## config.mk

```make
export PLATFORM = asap7
export DESIGN_NAME = fetch_unit
export DESIGN_NICKNAME = d
export VERILOG_FILES = /design/src/rtl/fetch_unit.sv
export SDC_FILE = /design/constraint.sdc
export NUM_CORES = 1
export LEC_CHECK = 0
export ABC_AREA = 1
export BUFFER_PORTS_ARGS = -buffer_cell BUFx2_ASAP7_75t_R
export CORE_AREA = 1.5 1.5 29.6 29.8
export CORNER = TC
export CTS_CLUSTER_SIZE = 12
export DETAILED_ROUTE_END_ITERATION = 12
export DIE_AREA = 0 0 31.1 31.3
export SYNTH_ARGS = -nofsm -noshare
export SYNTH_HDL_FRONTEND = slang
export SYNTH_SLANG_ARGS = --single-unit
```

## constraint.sdc

```tcl
# times in ps, capacitances in fF
create_clock -name clk -period 370 [get_ports clk]
set_clock_uncertainty 15 [all_clocks]
set_input_delay 74 -clock clk [delete_from_list [all_inputs] [get_ports clk]]
set_output_delay 74 -clock clk [all_outputs]
set_load 3 [all_outputs]
```

## src/rtl/fetch_unit.sv

```systemverilog
// fetch_unit: instruction fetch front end.
// Issues in-order requests to instruction memory at pc_in, tracks the
// {pc,pc4} of each outstanding request in a 2-entry tag FIFO, and buffers
// returned words in a 2-entry instruction queue toward decode. A flush
// empties both structures and drains (discards) the responses still in flight.
// Optional feature macro: FETCH_BYPASS_EN -- a response that arrives while
// the queue is empty is presented to decode in the same cycle.
module fetch_unit #(
   parameter int ADDR_W = 32,
   parameter int DATA_W = 32
) (
   input  logic              clk,
   input  logic              rst,
   input  logic [ADDR_W-1:0] pc_in,
   input  logic [ADDR_W-1:0] pc4_in,
   output logic              pc_stall,
   input  logic              flush,
   output logic              imem_req,
   output logic [ADDR_W-1:0] imem_addr,
   input  logic              imem_gnt,
   input  logic              imem_rvalid,
   input  logic [DATA_W-1:0] imem_rdata,
   output logic              id_valid,
   output logic [DATA_W-1:0] id_instr,
   output logic [ADDR_W-1:0] id_pc,
   output logic [ADDR_W-1:0] id_pc4,
   input  logic              id_ready
);

   typedef enum logic {S_RUN = 1'b0, S_DRAIN = 1'b1} state_e;

   typedef struct packed {
      logic [ADDR_W-1:0] pc;
      logic [ADDR_W-1:0] pc4;
   } tag_t;

   typedef struct packed {
      logic [DATA_W-1:0] instr;
      tag_t              tag;
   } entry_t;

   state_e      state_q, state_d;
   logic [1:0]  drop_cnt_q, drop_cnt_d;

   tag_t        tag_mem_q [2];
   tag_t        tag_mem_d [2];
   logic        tag_wp_q, tag_wp_d, tag_rp_q, tag_rp_d;
   logic [1:0]  tag_cnt_q, tag_cnt_d;

   entry_t      q_mem_q [2];
   entry_t      q_mem_d [2];
   logic        q_wp_q, q_wp_d, q_rp_q, q_rp_d;
   logic [1:0]  q_cnt_q, q_cnt_d;

   logic        req_acc;    // request handshake this cycle
   logic        rsp_hit;    // response that matches an outstanding tag
   logic        rsp_acc;    // response kept (not flushed, not drained)
   logic        drain_rsp;  // response discarded while draining
   logic        byp;        // response forwarded straight to decode
   logic        q_push, q_pop;
   entry_t      rsp_entry;
   entry_t      head;

   assign rsp_hit   = imem_rvalid && (tag_cnt_q != 2'd0);
   assign rsp_acc   = rsp_hit && (state_q == S_RUN) && !flush;
   assign drain_rsp = imem_rvalid && (state_q == S_DRAIN) && (drop_cnt_q != 2'd0);
   assign req_acc   = imem_req && imem_gnt;
   assign rsp_entry = '{instr: imem_rdata, tag: tag_mem_q[tag_rp_q]};

`ifdef FETCH_BYPASS_EN
   assign byp = rsp_acc && (q_cnt_q == 2'd0);
`else
   assign byp = 1'b0;
`endif

   // State register: all flops, synchronous active-high reset.
   always_ff @(posedge clk) begin
      // NOTE: sequential state uses non-blocking assignments so every flop samples pre-edge values.
      if (rst) begin
         state_q    <= S_RUN;
         drop_cnt_q <= 2'd0;
         tag_wp_q   <= 1'b0;
         tag_rp_q   <= 1'b0;
         tag_cnt_q  <= 2'd0;
         q_wp_q     <= 1'b0;
         q_rp_q     <= 1'b0;
         q_cnt_q    <= 2'd0;
         // NOTE: the storage arrays are reset too, because decode must see id_* = 0 out of reset.
         for (int i = 0; i < 2; i++) begin
            tag_mem_q[i] <= '0;
            q_mem_q[i]   <= '0;
         end
      end else begin
         state_q    <= state_d;
         drop_cnt_q <= drop_cnt_d;
         tag_wp_q   <= tag_wp_d;
         tag_rp_q   <= tag_rp_d;
         tag_cnt_q  <= tag_cnt_d;
         q_wp_q     <= q_wp_d;
         q_rp_q     <= q_rp_d;
         q_cnt_q    <= q_cnt_d;
         tag_mem_q  <= tag_mem_d;
         q_mem_q    <= q_mem_d;
      end
   end

   // Next-state logic: RUN/DRAIN and the count of responses still to discard.
   always_comb begin
      // NOTE: defaults first so every path assigns every output -- no latch inferred.
      state_d    = state_q;
      drop_cnt_d = drop_cnt_q;
      case (state_q)
         S_RUN: begin
            if (flush) begin
               // A response arriving in the flush cycle is already retired.
               drop_cnt_d = tag_cnt_q - {1'b0, rsp_hit};
               if (drop_cnt_d != 2'd0) state_d = S_DRAIN;
            end
         end
         S_DRAIN: begin
            // A flush here changes nothing: no new requests were issued.
            if (drain_rsp) begin
               drop_cnt_d = drop_cnt_q - 2'd1;
               if (drop_cnt_d == 2'd0) state_d = S_RUN;
            end
         end
         default: state_d = S_RUN;
      endcase
   end

   // Tag FIFO and instruction queue pointer/occupancy updates.
   always_comb begin
      tag_mem_d = tag_mem_q;
      tag_wp_d  = tag_wp_q;
      tag_rp_d  = tag_rp_q;
      tag_cnt_d = tag_cnt_q;
      q_mem_d   = q_mem_q;
      q_wp_d    = q_wp_q;
      q_rp_d    = q_rp_q;
      q_cnt_d   = q_cnt_q;
      q_push    = rsp_acc && !(byp && id_ready);
      q_pop     = (q_cnt_q != 2'd0) && id_valid && id_ready;
      if (flush) begin
         tag_wp_d  = 1'b0;
         tag_rp_d  = 1'b0;
         tag_cnt_d = 2'd0;
         q_wp_d    = 1'b0;
         q_rp_d    = 1'b0;
         q_cnt_d   = 2'd0;
      end else begin
         if (req_acc) begin
            tag_mem_d[tag_wp_q] = '{pc: pc_in, pc4: pc4_in};
            tag_wp_d            = ~tag_wp_q;
         end
         if (rsp_acc) tag_rp_d = ~tag_rp_q;
         tag_cnt_d = tag_cnt_q + {1'b0, req_acc} - {1'b0, rsp_acc};
         if (q_push) begin
            q_mem_d[q_wp_q] = rsp_entry;
            q_wp_d          = ~q_wp_q;
         end
         if (q_pop) q_rp_d = ~q_rp_q;
         q_cnt_d = q_cnt_q + {1'b0, q_push} - {1'b0, q_pop};
      end
   end

   // Outputs: request gating, PC hold and the decode handoff.
   always_comb begin
      imem_addr = pc_in;
      imem_req  = !rst && (state_q == S_RUN) && !flush &&
                  (({1'b0, tag_cnt_q} + {1'b0, q_cnt_q}) < 3'd2);
      if (rst)        pc_stall = 1'b1;
      else if (flush) pc_stall = 1'b0;
      else            pc_stall = !(imem_req && imem_gnt);
      head     = byp ? rsp_entry : q_mem_q[q_rp_q];
      id_valid = !rst && !flush && ((q_cnt_q != 2'd0) || byp);
      id_instr = head.instr;
      id_pc    = head.tag.pc;
      id_pc4   = head.tag.pc4;
   end

endmodule
```

# --- Yosys cells after proc, flatten, opt, wreduce, memory -nomap -nowiden ---
# Cells that the tools add are included.
totals:
  in_bits: 102
  out_inout_bits: 131
  reg_bits: 331
classes:
  add_sub_neg: 7
  muxes: 22
  n_bitwise: 10
  n_lt_le_gt_ge: 7
  n_eq_ne: 2
  n_reduce_logical: 27
ops:
  columns: ["cell", "n"]
  rows:
  - ["two-way mux 96 bit", 4]
  - ["two-way mux 64 bit", 4]
  - ["bitwise mux 192 bit", 1]
  - ["bitwise mux 128 bit", 1]
  - ["demux 96 bit (select 1 bit)", 1]
  - ["demux 64 bit (select 1 bit)", 1]
  - ["logical AND 1 bit", 15]
  - ["greater-or-equal comparator 2 bit (second input constant)", 4]
  - ["NOT 1 -> 2 bit", 4]
  - ["nonzero test 2 bit", 4]
  - ["two-way mux 1 bit", 6]
  - ["NOT 1 bit", 6]
  - ["AND reduction 2 bit", 3]
  - ["subtractor 2 x 1 -> 2 bit", 3]
  - ["adder 2 x 1 -> 2 bit", 2]
  - ["less-than comparator 2 x 1 -> 1 bit (second input constant)", 2]
  - ["two-way mux 2 bit", 2]
  - ["case mux 2 bit (2 select lines)", 1]
  - ["adder 2 x 2 -> 3 bit", 1]
  - ["zero test 1 bit", 3]
  - ["less-than comparator 3 x 2 -> 1 bit (second input constant)", 1]
  - ["zero test 2 bit", 1]
  - ["inequality test 2 x 1 -> 1 bit (second input constant)", 1]
  - ["inequality test 2 bit (second input constant)", 1]
  - ["3 further kinds", 3]

# --- Depth between registers and ports, before layout ---
# Gate-level depths: netlist of the first run.
logic_depth:
  word_depth: 8
  ltp_mapped: 10
  mapped_depth_nobuf: 8

# --- Worst setup path after synthesis of the first run ---
# No wires, ideal clock.
synth_timing:
  path_type: "reg-to-output"
  start: "register q_rp_q"
  end: "output id_instr[15]"
  required_ps: 281.0
  path_stages_with_launch: 6
  n_path_buf: 3
  setup_slack_ps: 67.2
  arrival_ps: 213.8
  cell_sequence: "DFFHQNx1 > BUFx2 > INVx1 > BUFx2 > BUFx2 > AOI21x1"
synth_between:
  elab_chain_cells: 4
synth_rtl:
  columns: ["item", "line_no", "rtl"]
  rows:
  - ["from (decl)", "52", "logic q_wp_q, q_wp_d, q_rp_q, q_rp_d;"]
  - ["from (signal assigned)", "100", "q_rp_q <= q_rp_d;"]
  - ["NOT 1 -> 2 bit (not written as such)", "174", "head = byp ? rsp_entry : q_mem_q[q_rp_q];"]
  - ["two-way mux 96 bit (not written as such) (3 in series)", "174", null]
  - ["to (decl)", "24", "output logic [DATA_W-1:0] id_instr,"]
# No other way between the ends. The select of a mux whose other input is x is not followed.

# --- Worst setup path in the final report of the first run ---
layout_timing:
  start: "register q_rp_q"
  end: "output id_instr[24]"
# Same word-level chain as after synthesis.

==> results of run 1 <==
==> state kept, by name, summed over array words and instances, names as in the netlist <==
signal,count
drop_cnt_q,2
q_rp_q,1
tag_wp_q,1
q_wp_q,1
q_mem_q,192
tag_rp_q,1
state_q,1
tag_mem_q,128
tag_cnt_q,2
q_cnt_q,2
==> cells in the mapped netlist, types with 2 or more instances <==
| master | instances |
|---|---|
| AND3x1 | 4 |
| INVx1 | 14 |
| AND2x2 | 289 |
| BUFx4f | 27 |
| NOR2x1 | 85 |
| BUFx6f | 23 |
| BUFx2 | 91 |
| BUFx3 | 19 |
| NOR2x2 | 54 |
| INVx2 | 5 |
| OAI21x1 | 136 |
| NAND3x1 | 5 |
| AO21x1 | 197 |
| AOI21x1 | 298 |
| BUFx5 | 9 |
| XOR2x2 | 2 |
| BUFx12f | 3 |
| OA21x2 | 67 |
| NOR3x1 | 2 |
| NAND2x2 | 3 |
| DFFHQNx1 | 331 |
| BUFx4 | 2 |
| NAND2x1 | 14 |
==> what timing repair did <==
item / in CTS / in global routing
hold buffers: 182 / 6
gates cloned: 6 / 0
pin swaps: 33 / 3
setup buffers: 7 / 0
endpoints found under the setup margin: 98 / 99
gates resized for setup: 138 / 6
hold endpoints to repair: 193 / 7
==> through the flow <==
stage	TNS (ps)	instances	power (W)
2_1_floorplan	0	1684	0.00132
3_5_place_dp	0	2055	0.00136
5_1_grt	-2699	2301	0.00245
6_report	-1110	2301	0.00238
3_3_place_gp	0	2055	0.00136
4_1_cts	-1462	2295	0.00240
==> critical path: cells and delay by family, from the launching register on <==
kind	cells	cell delay (ps)
AOI/OAI and AO/OA	1	16
buffers and inverters	4	101
DFF	1	64
==> layout by cell type, fill, tap and decap left out, drive strengths merged <==
cell type	n
OAI21	136
NAND3	6
AND2	289
DFFHQN	331
XOR2	2
OA21	67
NOR3	2
INV	19
BUF	530
AND3	4
AO21	197
AOI21	298
XNOR2	1
NOR2	139
OR3	2
NAND2	17
==> metal layers <==
metal	part of all wire, %	vias up	track usage, %	wire (um)
M3	48	665	13.5	2570
M1	-	6268	-	-
M2	41	8499	15.0	2170
M6	0	0	0	0
M5	3.2	0	1.35	172
M4	7.6	165	1.53	402
M7	0	-	0	0
==> cell families after synthesis <==
logic type,count (synthesis),synth area share (%)
buffers and inverters,193,7.59
AND/OR/NAND/NOR,459,18.9
XOR/XNOR,3,0.206
flip-flops,331,41.3
AO/OA/AOI/OAI,698,32.0
==> cell type report <==
| class | instances | area [um^2] |
|---|---|---|
| Clock buffer | 45 | 10.9 |
| Fill cell | 3509 | 509 |
| Timing Repair Buffer | 485 | 41.4 |
| Multi-Input combinational cell | 1160 | 122 |
| Sequential cell | 331 | 96.6 |
| Tap cell | 261 | 7.61 |
| Inverter | 19 | 1.20 |
==> path summary, 6_finish.rpt <==
check | start | endpoint | slack [ps]
max | q_rp_q | id_instr[24] | -17
min | imem_gnt | tag_cnt_q[0] | 5
max reg2reg | state_q | q_mem_q[108] | 49
min reg2reg | q_mem_q[153] | q_mem_q[153] | 36
==> power by group through the flow <==
stage	logic, W	clock network (W)	registers [W]
2_1_floorplan	0.000185	0	0.00113
3_3_place_gp	0.000229	0	0.00113
3_5_place_dp	0.000231	0	0.00113
4_1_cts	0.000268	0.00103	0.00110
5_1_grt	0.000282	0.00106	0.00110
6_report	0.000268	0.00101	0.00110
==> out/results.ini, run 1 <==
[synth]
ys_ff_latch = 331
netlist.area_leader.share_pct = 41.3
synth.net_count = 1786
synthArstFlopShare_pct = 0
synth_top_area_cell = DFFHQNx1
syn_area_um2 = 234
yosysWarnings = 1
synthCells = 1684
ys.flop_type = DFFHQNx1
synth-seq-area-share_pct = 41.3
synth_area_leaders = DFFHQNx1, AOI21x1, AND2x2, AO21x1, OAI21x1
synth.distinct_cells = 27
syn_avg_cell_area_um2 = 0.139

[clock_tree]
cts.sinks = 331
cts_tree = built
clkTransAtPathRegs_ps = 14
clkLatencyLatePin_ps = 100
clockBufferDepth = 3
cts_made_buffers = 31
cts.htree.levels = 1
clockRootBuffer = BUFx8

[die]
die_h_um = 31.3
num_rows = 104
boundaryPins = 233
die_x_um = 31.1
core_um2 = 788
initial_core_util_pct = 29.6
die_area_um2 = 973

[sta]
tightest_slew_ps = 307
whs_ps = 5.46
setup_violations = 96
report.final.slew_viol_count = 0
timing.fmax_mhz = 2580
setup_ws_ps = -16.9
period_share_pct = 105
relSlewSlack_pct = 4.17
fin_crit_ps = 387
rsz0062_at_grt = yes
hold_violations = 0

[pwr]
clock_power_share_pct = 42.4
p_sw_w = 0.000550
pwr-share-comb_pct = 11.3
p_per_area_mw_per_mm2 = 8530
p_int_w = 0.00183
pwr-share-seq_pct = 46.3
vdd_drop_max_uv = 4370
leakagePower_nw = 289
sw_frac_of_total_pct = 23.1

[global_route]
grt_pass1_vias = 15100
grt_first_pass_wirelength_um = 8170
grt_usage_pct = 6.49
grt.overflow.total = 0
grt_max_degree = 98

[drt]
drcViolationCount = 0
drt-initial-drc-count = 193
num_vias = 15600
wl_per_cell_um = 2.31
drt_wl_total_um = 5310
drtPass1Iterations = 4
viasPerCell = 6.78
antenna_left = 0

[outcome]
violations = negative setup slack
status = complete, but fails checks

[flow_run]
cap_violations = 0

[placed_design]
place_ws_ps = 22.5
routabilityCongestion = 0.523
placed_area_um2 = 248
portBuffers = 232
hpwl_um = 3550

[worst_setup_path]
arrival_ps = 298
slowest_stage = DFFHQNx2
worstSetupPathType = reg2out
cpMostUsedCell = BUFx12f
worstPathMaxFanout = 14
critPathRequiredTime_ps = 281
worstSetupEndpointType = primary output
reg2regPathDepth = 8
start_kind = flip-flop
worstPathCellList = BUFx12f > INVx11 > BUFx12f > AOI21x1 > BUFx2
crit_path_max_incr_delay_ps = 64

[layout]
final_area_um2 = 279
layout-drive-gt1-share_pct = 47.2
final_util_pct = 35.4
nets = 2130
area_delta_synth_final_pct = 19.6
antennaDiodeCount = 0

[worst_hold_path]
hold_depth = 4
hold_path_class = in2reg

Power figures use the tool's default switching activity.
==> run 2, diff against run 1 <==
Settings changed: SKIP_LAST_GASP from default to 1.
==> out/results.ini, run 2 (synthesis gave the netlist of run 1 again) <==
[outcome]
status = complete, but fails checks
violations = negative setup slack

[pwr]
leakagePower_nw = 288  ; -0.19%
p_per_area_mw_per_mm2 = 8530  ; about the same
vdd_drop_max_uv = 4380  ; about the same
total_power_w = 0.00238  ; about the same

[layout]
area_delta_synth_final_pct = 19.6  ; about the same
regArea_um2 = 96.6  ; unchanged
nets = 2134  ; +0.19%
antennaDiodeCount = 0  ; unchanged
num-fill-cells = 3519  ; +0.28%
largest-register = q_mem_q
multi_input_area_um2 = 122  ; -0.14%
mostFrequentLayoutCell = BUFx2
largest_reg_flops = 192  ; unchanged
top_regs = q_mem_q: 192 flops, tag_mem_q: 128 flops
layout-drive-gt1-share_pct = 47.3  ; +0.054 points
layout_common_cells = BUFx2, DFFHQNx1, AOI21x1
instances_no_fill = 2305  ; +0.17%

[placed_design]
portBuffers = 232  ; unchanged
routabilityCongestion = 0.523  ; unchanged
place_ws_ps = 22.5  ; unchanged
hpwl_um = 3550  ; unchanged
dp_cells = 2055  ; unchanged

[worst_hold_path]
holdPathEnd = tag_cnt_q[0]
hold_start = imem_gnt
hold_path_class = in2reg
hold_depth = 4  ; unchanged

[worst_setup_path]
start_kind = flip-flop
worstSetupPathType = reg2out
crit_path_max_incr_delay_ps = 64  ; about the same
crit_start = q_rp_q
r2r-end = q_mem_q[108]
worstPathCellList = BUFx12f > BUFx16f > AND2x4 > AOI21x1 > BUFx3
worstPathMaxFanout = 17  ; +3
reg2reg_slack_ps = 50  ; about the same
arrival_ps = 297  ; about the same
critPathRequiredTime_ps = 281  ; about the same
worstSetupEndpointType = primary output
slowest_stage = DFFHQNx2
r2r_start = state_q
reg2regPathDepth = 8  ; unchanged

[die]
core_um2 = 788  ; unchanged
num_rows = 104  ; unchanged
boundaryPins = 233  ; unchanged
die_x_um = 31.1  ; unchanged
die_area_um2 = 973  ; unchanged
initial_core_util_pct = 29.6  ; unchanged
die_h_um = 31.3  ; unchanged

[clock_tree]
cts_tree = built
cts_made_buffers = 31  ; unchanged
clockBufferDepth = 3  ; unchanged
cts.htree.levels = 1  ; unchanged
clkLatencyLatePin_ps = 100  ; about the same
clockRootBuffer = BUFx8
cts.sinks = 331  ; unchanged
clkTransAtPathRegs_ps = 13  ; about the same

[drt]
viasPerCell = 6.77  ; -0.17%
drt-initial-drc-count = 182  ; -5.7%
drt_wl_total_um = 5320  ; about the same
wl_per_cell_um = 2.31  ; -0.12%
num_vias = 15600  ; +0.0064%
drcViolationCount = 0  ; unchanged
antenna_left = 0  ; unchanged
drtPass1Iterations = 4  ; unchanged

[global_route]
grt.overflow.total = 0  ; unchanged
grt_first_pass_wirelength_um = 8170  ; about the same
grt_usage_pct = 6.49  ; about the same
grt_pass1_vias = 15100  ; unchanged
grt_max_degree = 98  ; unchanged

[sta]
period_share_pct = 104  ; -0.22 points
rsz0062_at_grt = yes
setup-tns-final_ps = -1052  ; +58.4 ps
relSlewSlack_pct = 3.01  ; -1.2 points
hold_violations = 0  ; unchanged
tightest_slew_ps = 310  ; +3.71 ps
setup_violations = 96  ; unchanged
report.final.slew_viol_count = 0  ; unchanged
timing.fmax_mhz = 2590  ; +0.21%
fin_crit_ps = 386  ; -0.812 ps
setup_ws_ps = -16.1  ; +0.812 ps

[flow_run]
cap_violations = 0  ; unchanged

==> run 2: changes by cell type in the layout (fill, tap and decap cells not counted), sizes merged <==
| cell | change |
|---|---|
| BUF | +4 |
==> run 2: cell type report <==
type,instances,share of cell area [%]
timing repair buffer,489,14.9
multi-input combinational,1160,43.5
clock buffer,45,3.90
inverter,19,0.428
tap,261,2.72
sequential,331,34.6
==> run 2: per-stage QoR <==
stage	cell area (um^2)	hold slack, ps	util [%]
after floorplan	234	35.1	-
after global placement	248	36.2	31.5
after detailed placement	248	36.7	31.5
after CTS	279	0.00912	35.3
after global routing	279	0.0175	35.4
final	279	5.99	35.4
==> run 2: worst max path at each step <==
stage,end,slack [ps],cells after the start
2_1_floorplan,id_instr[15],67,5
5_1_grt,id_pc4[17],-34,5
3_5_place_dp,tag_mem_q[31],23,9
6_report,id_pc4[13],-16,5
3_3_place_gp,tag_mem_q[47],27,9
4_1_cts,id_instr[24],-20,5
==> run 2: what timing repair did <==
action | in CTS | in global routing
cloned | 6 | 0
hold endpoints to repair | 193 | 7
pin swaps | 33 | 2
hold buffers | 182 | 6
setup buffers | 7 | 4
endpoints found under the setup margin | 98 | 99
gates resized for setup | 126 | 4
==> run 2: power breakdown <==
group | leakage [nW] | internal [W] | switching (W)
sequential | 73.0 | 0.00109 | 0.00000966
combinational | 199 | 0.000134 | 0.000134
clock | 16.6 | 0.000604 | 0.000407
==> run 2: critical path: cells and delay by family (launching register included) <==
| family | cells | cell delay [ps] |
|---|---|---|
| AND/OR/NAND/NOR | 1 | 28 |
| AO/OA/AOI/OAI | 1 | 13 |
| buffers and inverters | 3 | 79 |
| flip-flops | 1 | 64 |
==> run 2: routing by layer <==
metal / wire, um / global-route usage, %
M2: 2160 / 15.0
M3: 2580 / 13.5
M4: 404 / 1.54
M5: 174 / 1.34
M6: 0 / 0
M7: 0 / 0
==> run 3, diff against run 2 <==
Settings changed: CORE_AREA 1.5 1.5 29.6 29.8 to 1.5 1.5 21.5 21.7, DIE_AREA 0 0 31.1 31.3 to 0 0 23 23.2, PLACE_DENSITY from default to 0.82.
==> out/results.ini, run 3 (synthesis gave the netlist of run 1 again) <==
[clock_tree]
cts.htree.levels = 2  ; +1
cts_tree = built
clkTransAtPathRegs_ps = 15  ; +2 ps
clockRootBuffer = BUFx4
clockBufferDepth = 3  ; unchanged
clkLatencyLatePin_ps = 99  ; about the same
cts_made_buffers = 40  ; +29%
cts.sinks = 331  ; unchanged

[worst_setup_path]
arrival_ps = 295  ; -2 ps
r2r-end = q_mem_q[29]
worstSetupPathType = reg2out
r2r_start = state_q
reg2reg_slack_ps = 42  ; -8 ps
start_kind = flip-flop
worstSetupEndpointType = primary output
worstPathMaxFanout = 11  ; -6
critPathRequiredTime_ps = 281  ; about the same
reg2regPathDepth = 8  ; unchanged

[drt]
m2Wirelength_um = 1880  ; -13%
drcViolationCount = 0  ; unchanged
drt_wl_total_um = 4900  ; -7.9%
viasPerCell = 7.23  ; +6.8%
wl_per_cell_um = 2.20  ; -4.8%
wl_m3_um = 2380  ; -7.5%
drtPass1Iterations = 4  ; unchanged
antenna_left = 0  ; unchanged
num_vias = 16100  ; +3.3%
wl_m4_um = 471  ; +17%
drt-initial-drc-count = 272  ; +49%

[die]
die_area_um2 = 534  ; -45%
die_x_um = 23  ; -26%
boundaryPins = 233  ; unchanged
core_um2 = 399  ; -49%
die_h_um = 23.2  ; -26%
initial_core_util_pct = 58.5  ; +29 points
num_rows = 74  ; -29%

[sta]
rsz0062_at_grt = yes
setup-tns-final_ps = -675  ; +377 ps
hold_violations = 0  ; unchanged
setup_ws_ps = -14.2  ; +1.89 ps
relSlewSlack_pct = 25.2  ; +22 points
tightest_slew_ps = 239  ; -71.2 ps
whs_ps = 6.08  ; +0.0895 ps
report.final.slew_viol_count = 0  ; unchanged
fin_crit_ps = 384  ; -1.89 ps
period_share_pct = 104  ; -0.51 points
timing.fmax_mhz = 2600  ; +0.49%
setup_violations = 96  ; unchanged

[layout]
antennaDiodeCount = 0  ; unchanged
layout-drive-gt1-share_pct = 48.2  ; +0.99 points
num-fill-cells = 1813  ; -48%
mostFrequentLayoutCell = BUFx2
layout_common_cells = BUFx2, DFFHQNx1, AOI21x1
top_regs = q_mem_q: 192 flops, tag_mem_q: 128 flops
final_area_um2 = 278  ; -0.51%
regArea_um2 = 96.6  ; about the same
multi_input_area_um2 = 122  ; +0.48%
largest-register = q_mem_q
area_delta_synth_final_pct = 19.0
largest_reg_flops = 192  ; unchanged
nets = 2157  ; +1.1%

[placed_design]
placed_area_um2 = 244  ; -1.8%
portBuffers = 232  ; unchanged
hpwl_um = 3020  ; -15%
routabilityCongestion = 0.547  ; +4.6%

[worst_hold_path]
hold_path_class = in2reg
hold_start = pc_in[13]
holdPathEnd = tag_mem_q[45]
hold_depth = 4  ; unchanged

[global_route]
grt.overflow.total = 0  ; unchanged
grt_pass1_vias = 15000  ; -0.56%
grt_first_pass_wirelength_um = 7620  ; -6.8%
grt_max_degree = 130  ; +33%
grt_usage_pct = 10.7  ; +4.2 points

[flow_run]
cap_violations = 0  ; unchanged

[pwr]
leakagePower_nw = 289  ; +0.14%
p_per_area_mw_per_mm2 = 8150  ; -4.4%
vdd_drop_max_uv = 2690  ; -39%
total_power_w = 0.00227  ; -4.9%

[outcome]
status = complete, but fails checks
violations = negative setup slack

run 3: layer usage:
metal | share of wire (%) | GRT usage, % | vias to the layer above
M5 | 3.3 | 2.33 | 0
M7 | 0 | 0 | -
M3 | 49 | 21.6 | 824
M4 | 9.6 | 3.19 | 166
M2 | 38 | 25.0 | 8781
M1 | - | - | 6336
M6 | 0 | 0 | 0
run 3: worst max-delay path by stage:
stage	startpoint	endpoint	slack, ps	cells after the start
after CTS	q_rp_q	id_pc4[9]	-15	5
after floorplan	q_rp_q	id_instr[15]	67	5
after detailed placement	flush	q_mem_q[25]	22	9
after global routing	q_rp_q	id_instr[24]	-29	5
after global placement	flush	q_mem_q[35]	26	9
final	q_rp_q	id_pc4[4]	-14	5
run 3: report_power, final:
part	internal (W)	switching, W	total (W)	leakage, nW
Combinational	0.000139	0.000135	0.000275	202
Clock	0.000519	0.000376	0.000895	13.7
Sequential	0.00109	0.00000976	0.00110	72.9
Total	0.00175	0.000521	0.00227	289
run 3: what timing repair did:
item | 4_1_cts | 5_1_grt
pin swaps | 18 | 28
hold buffers | 176 | 33
gates cloned | 1 | 5
endpoints found under the hold margin | 193 | 44
setup buffers | 9 | 3
setup endpoints to repair | 98 | 99
resized for setup | 73 | 79
run 3: through the flow:
stage / std cells / utilization, % / worst slack [ps]
after detailed placement: 1932 / 61.0 / 22.0
final: 2229 / 69.6 / -14.2
after CTS: 2186 / 67.7 / -14.5
after floorplan: 1684 / - / 67.2
after global placement: 1932 / 61.0 / 25.6
after global routing: 2229 / 69.6 / -28.9
run 3: critical path: stages, from the launching register on:
cell and delay, ps:
DFFHQNx2 65, BUFx12f 29, BUFx10 32, AND2x4 22
AOI21x1 13, BUFx2 27
run 3: cell type report:
class                   count  share of cell area (%)
flip-flops and latches    331                    34.7
clock buffers              68                    3.71
repair buffers            503                    15.6
multi-input cells        1160                    43.9
inverters                  19                   0.477
well taps                 148                    1.55
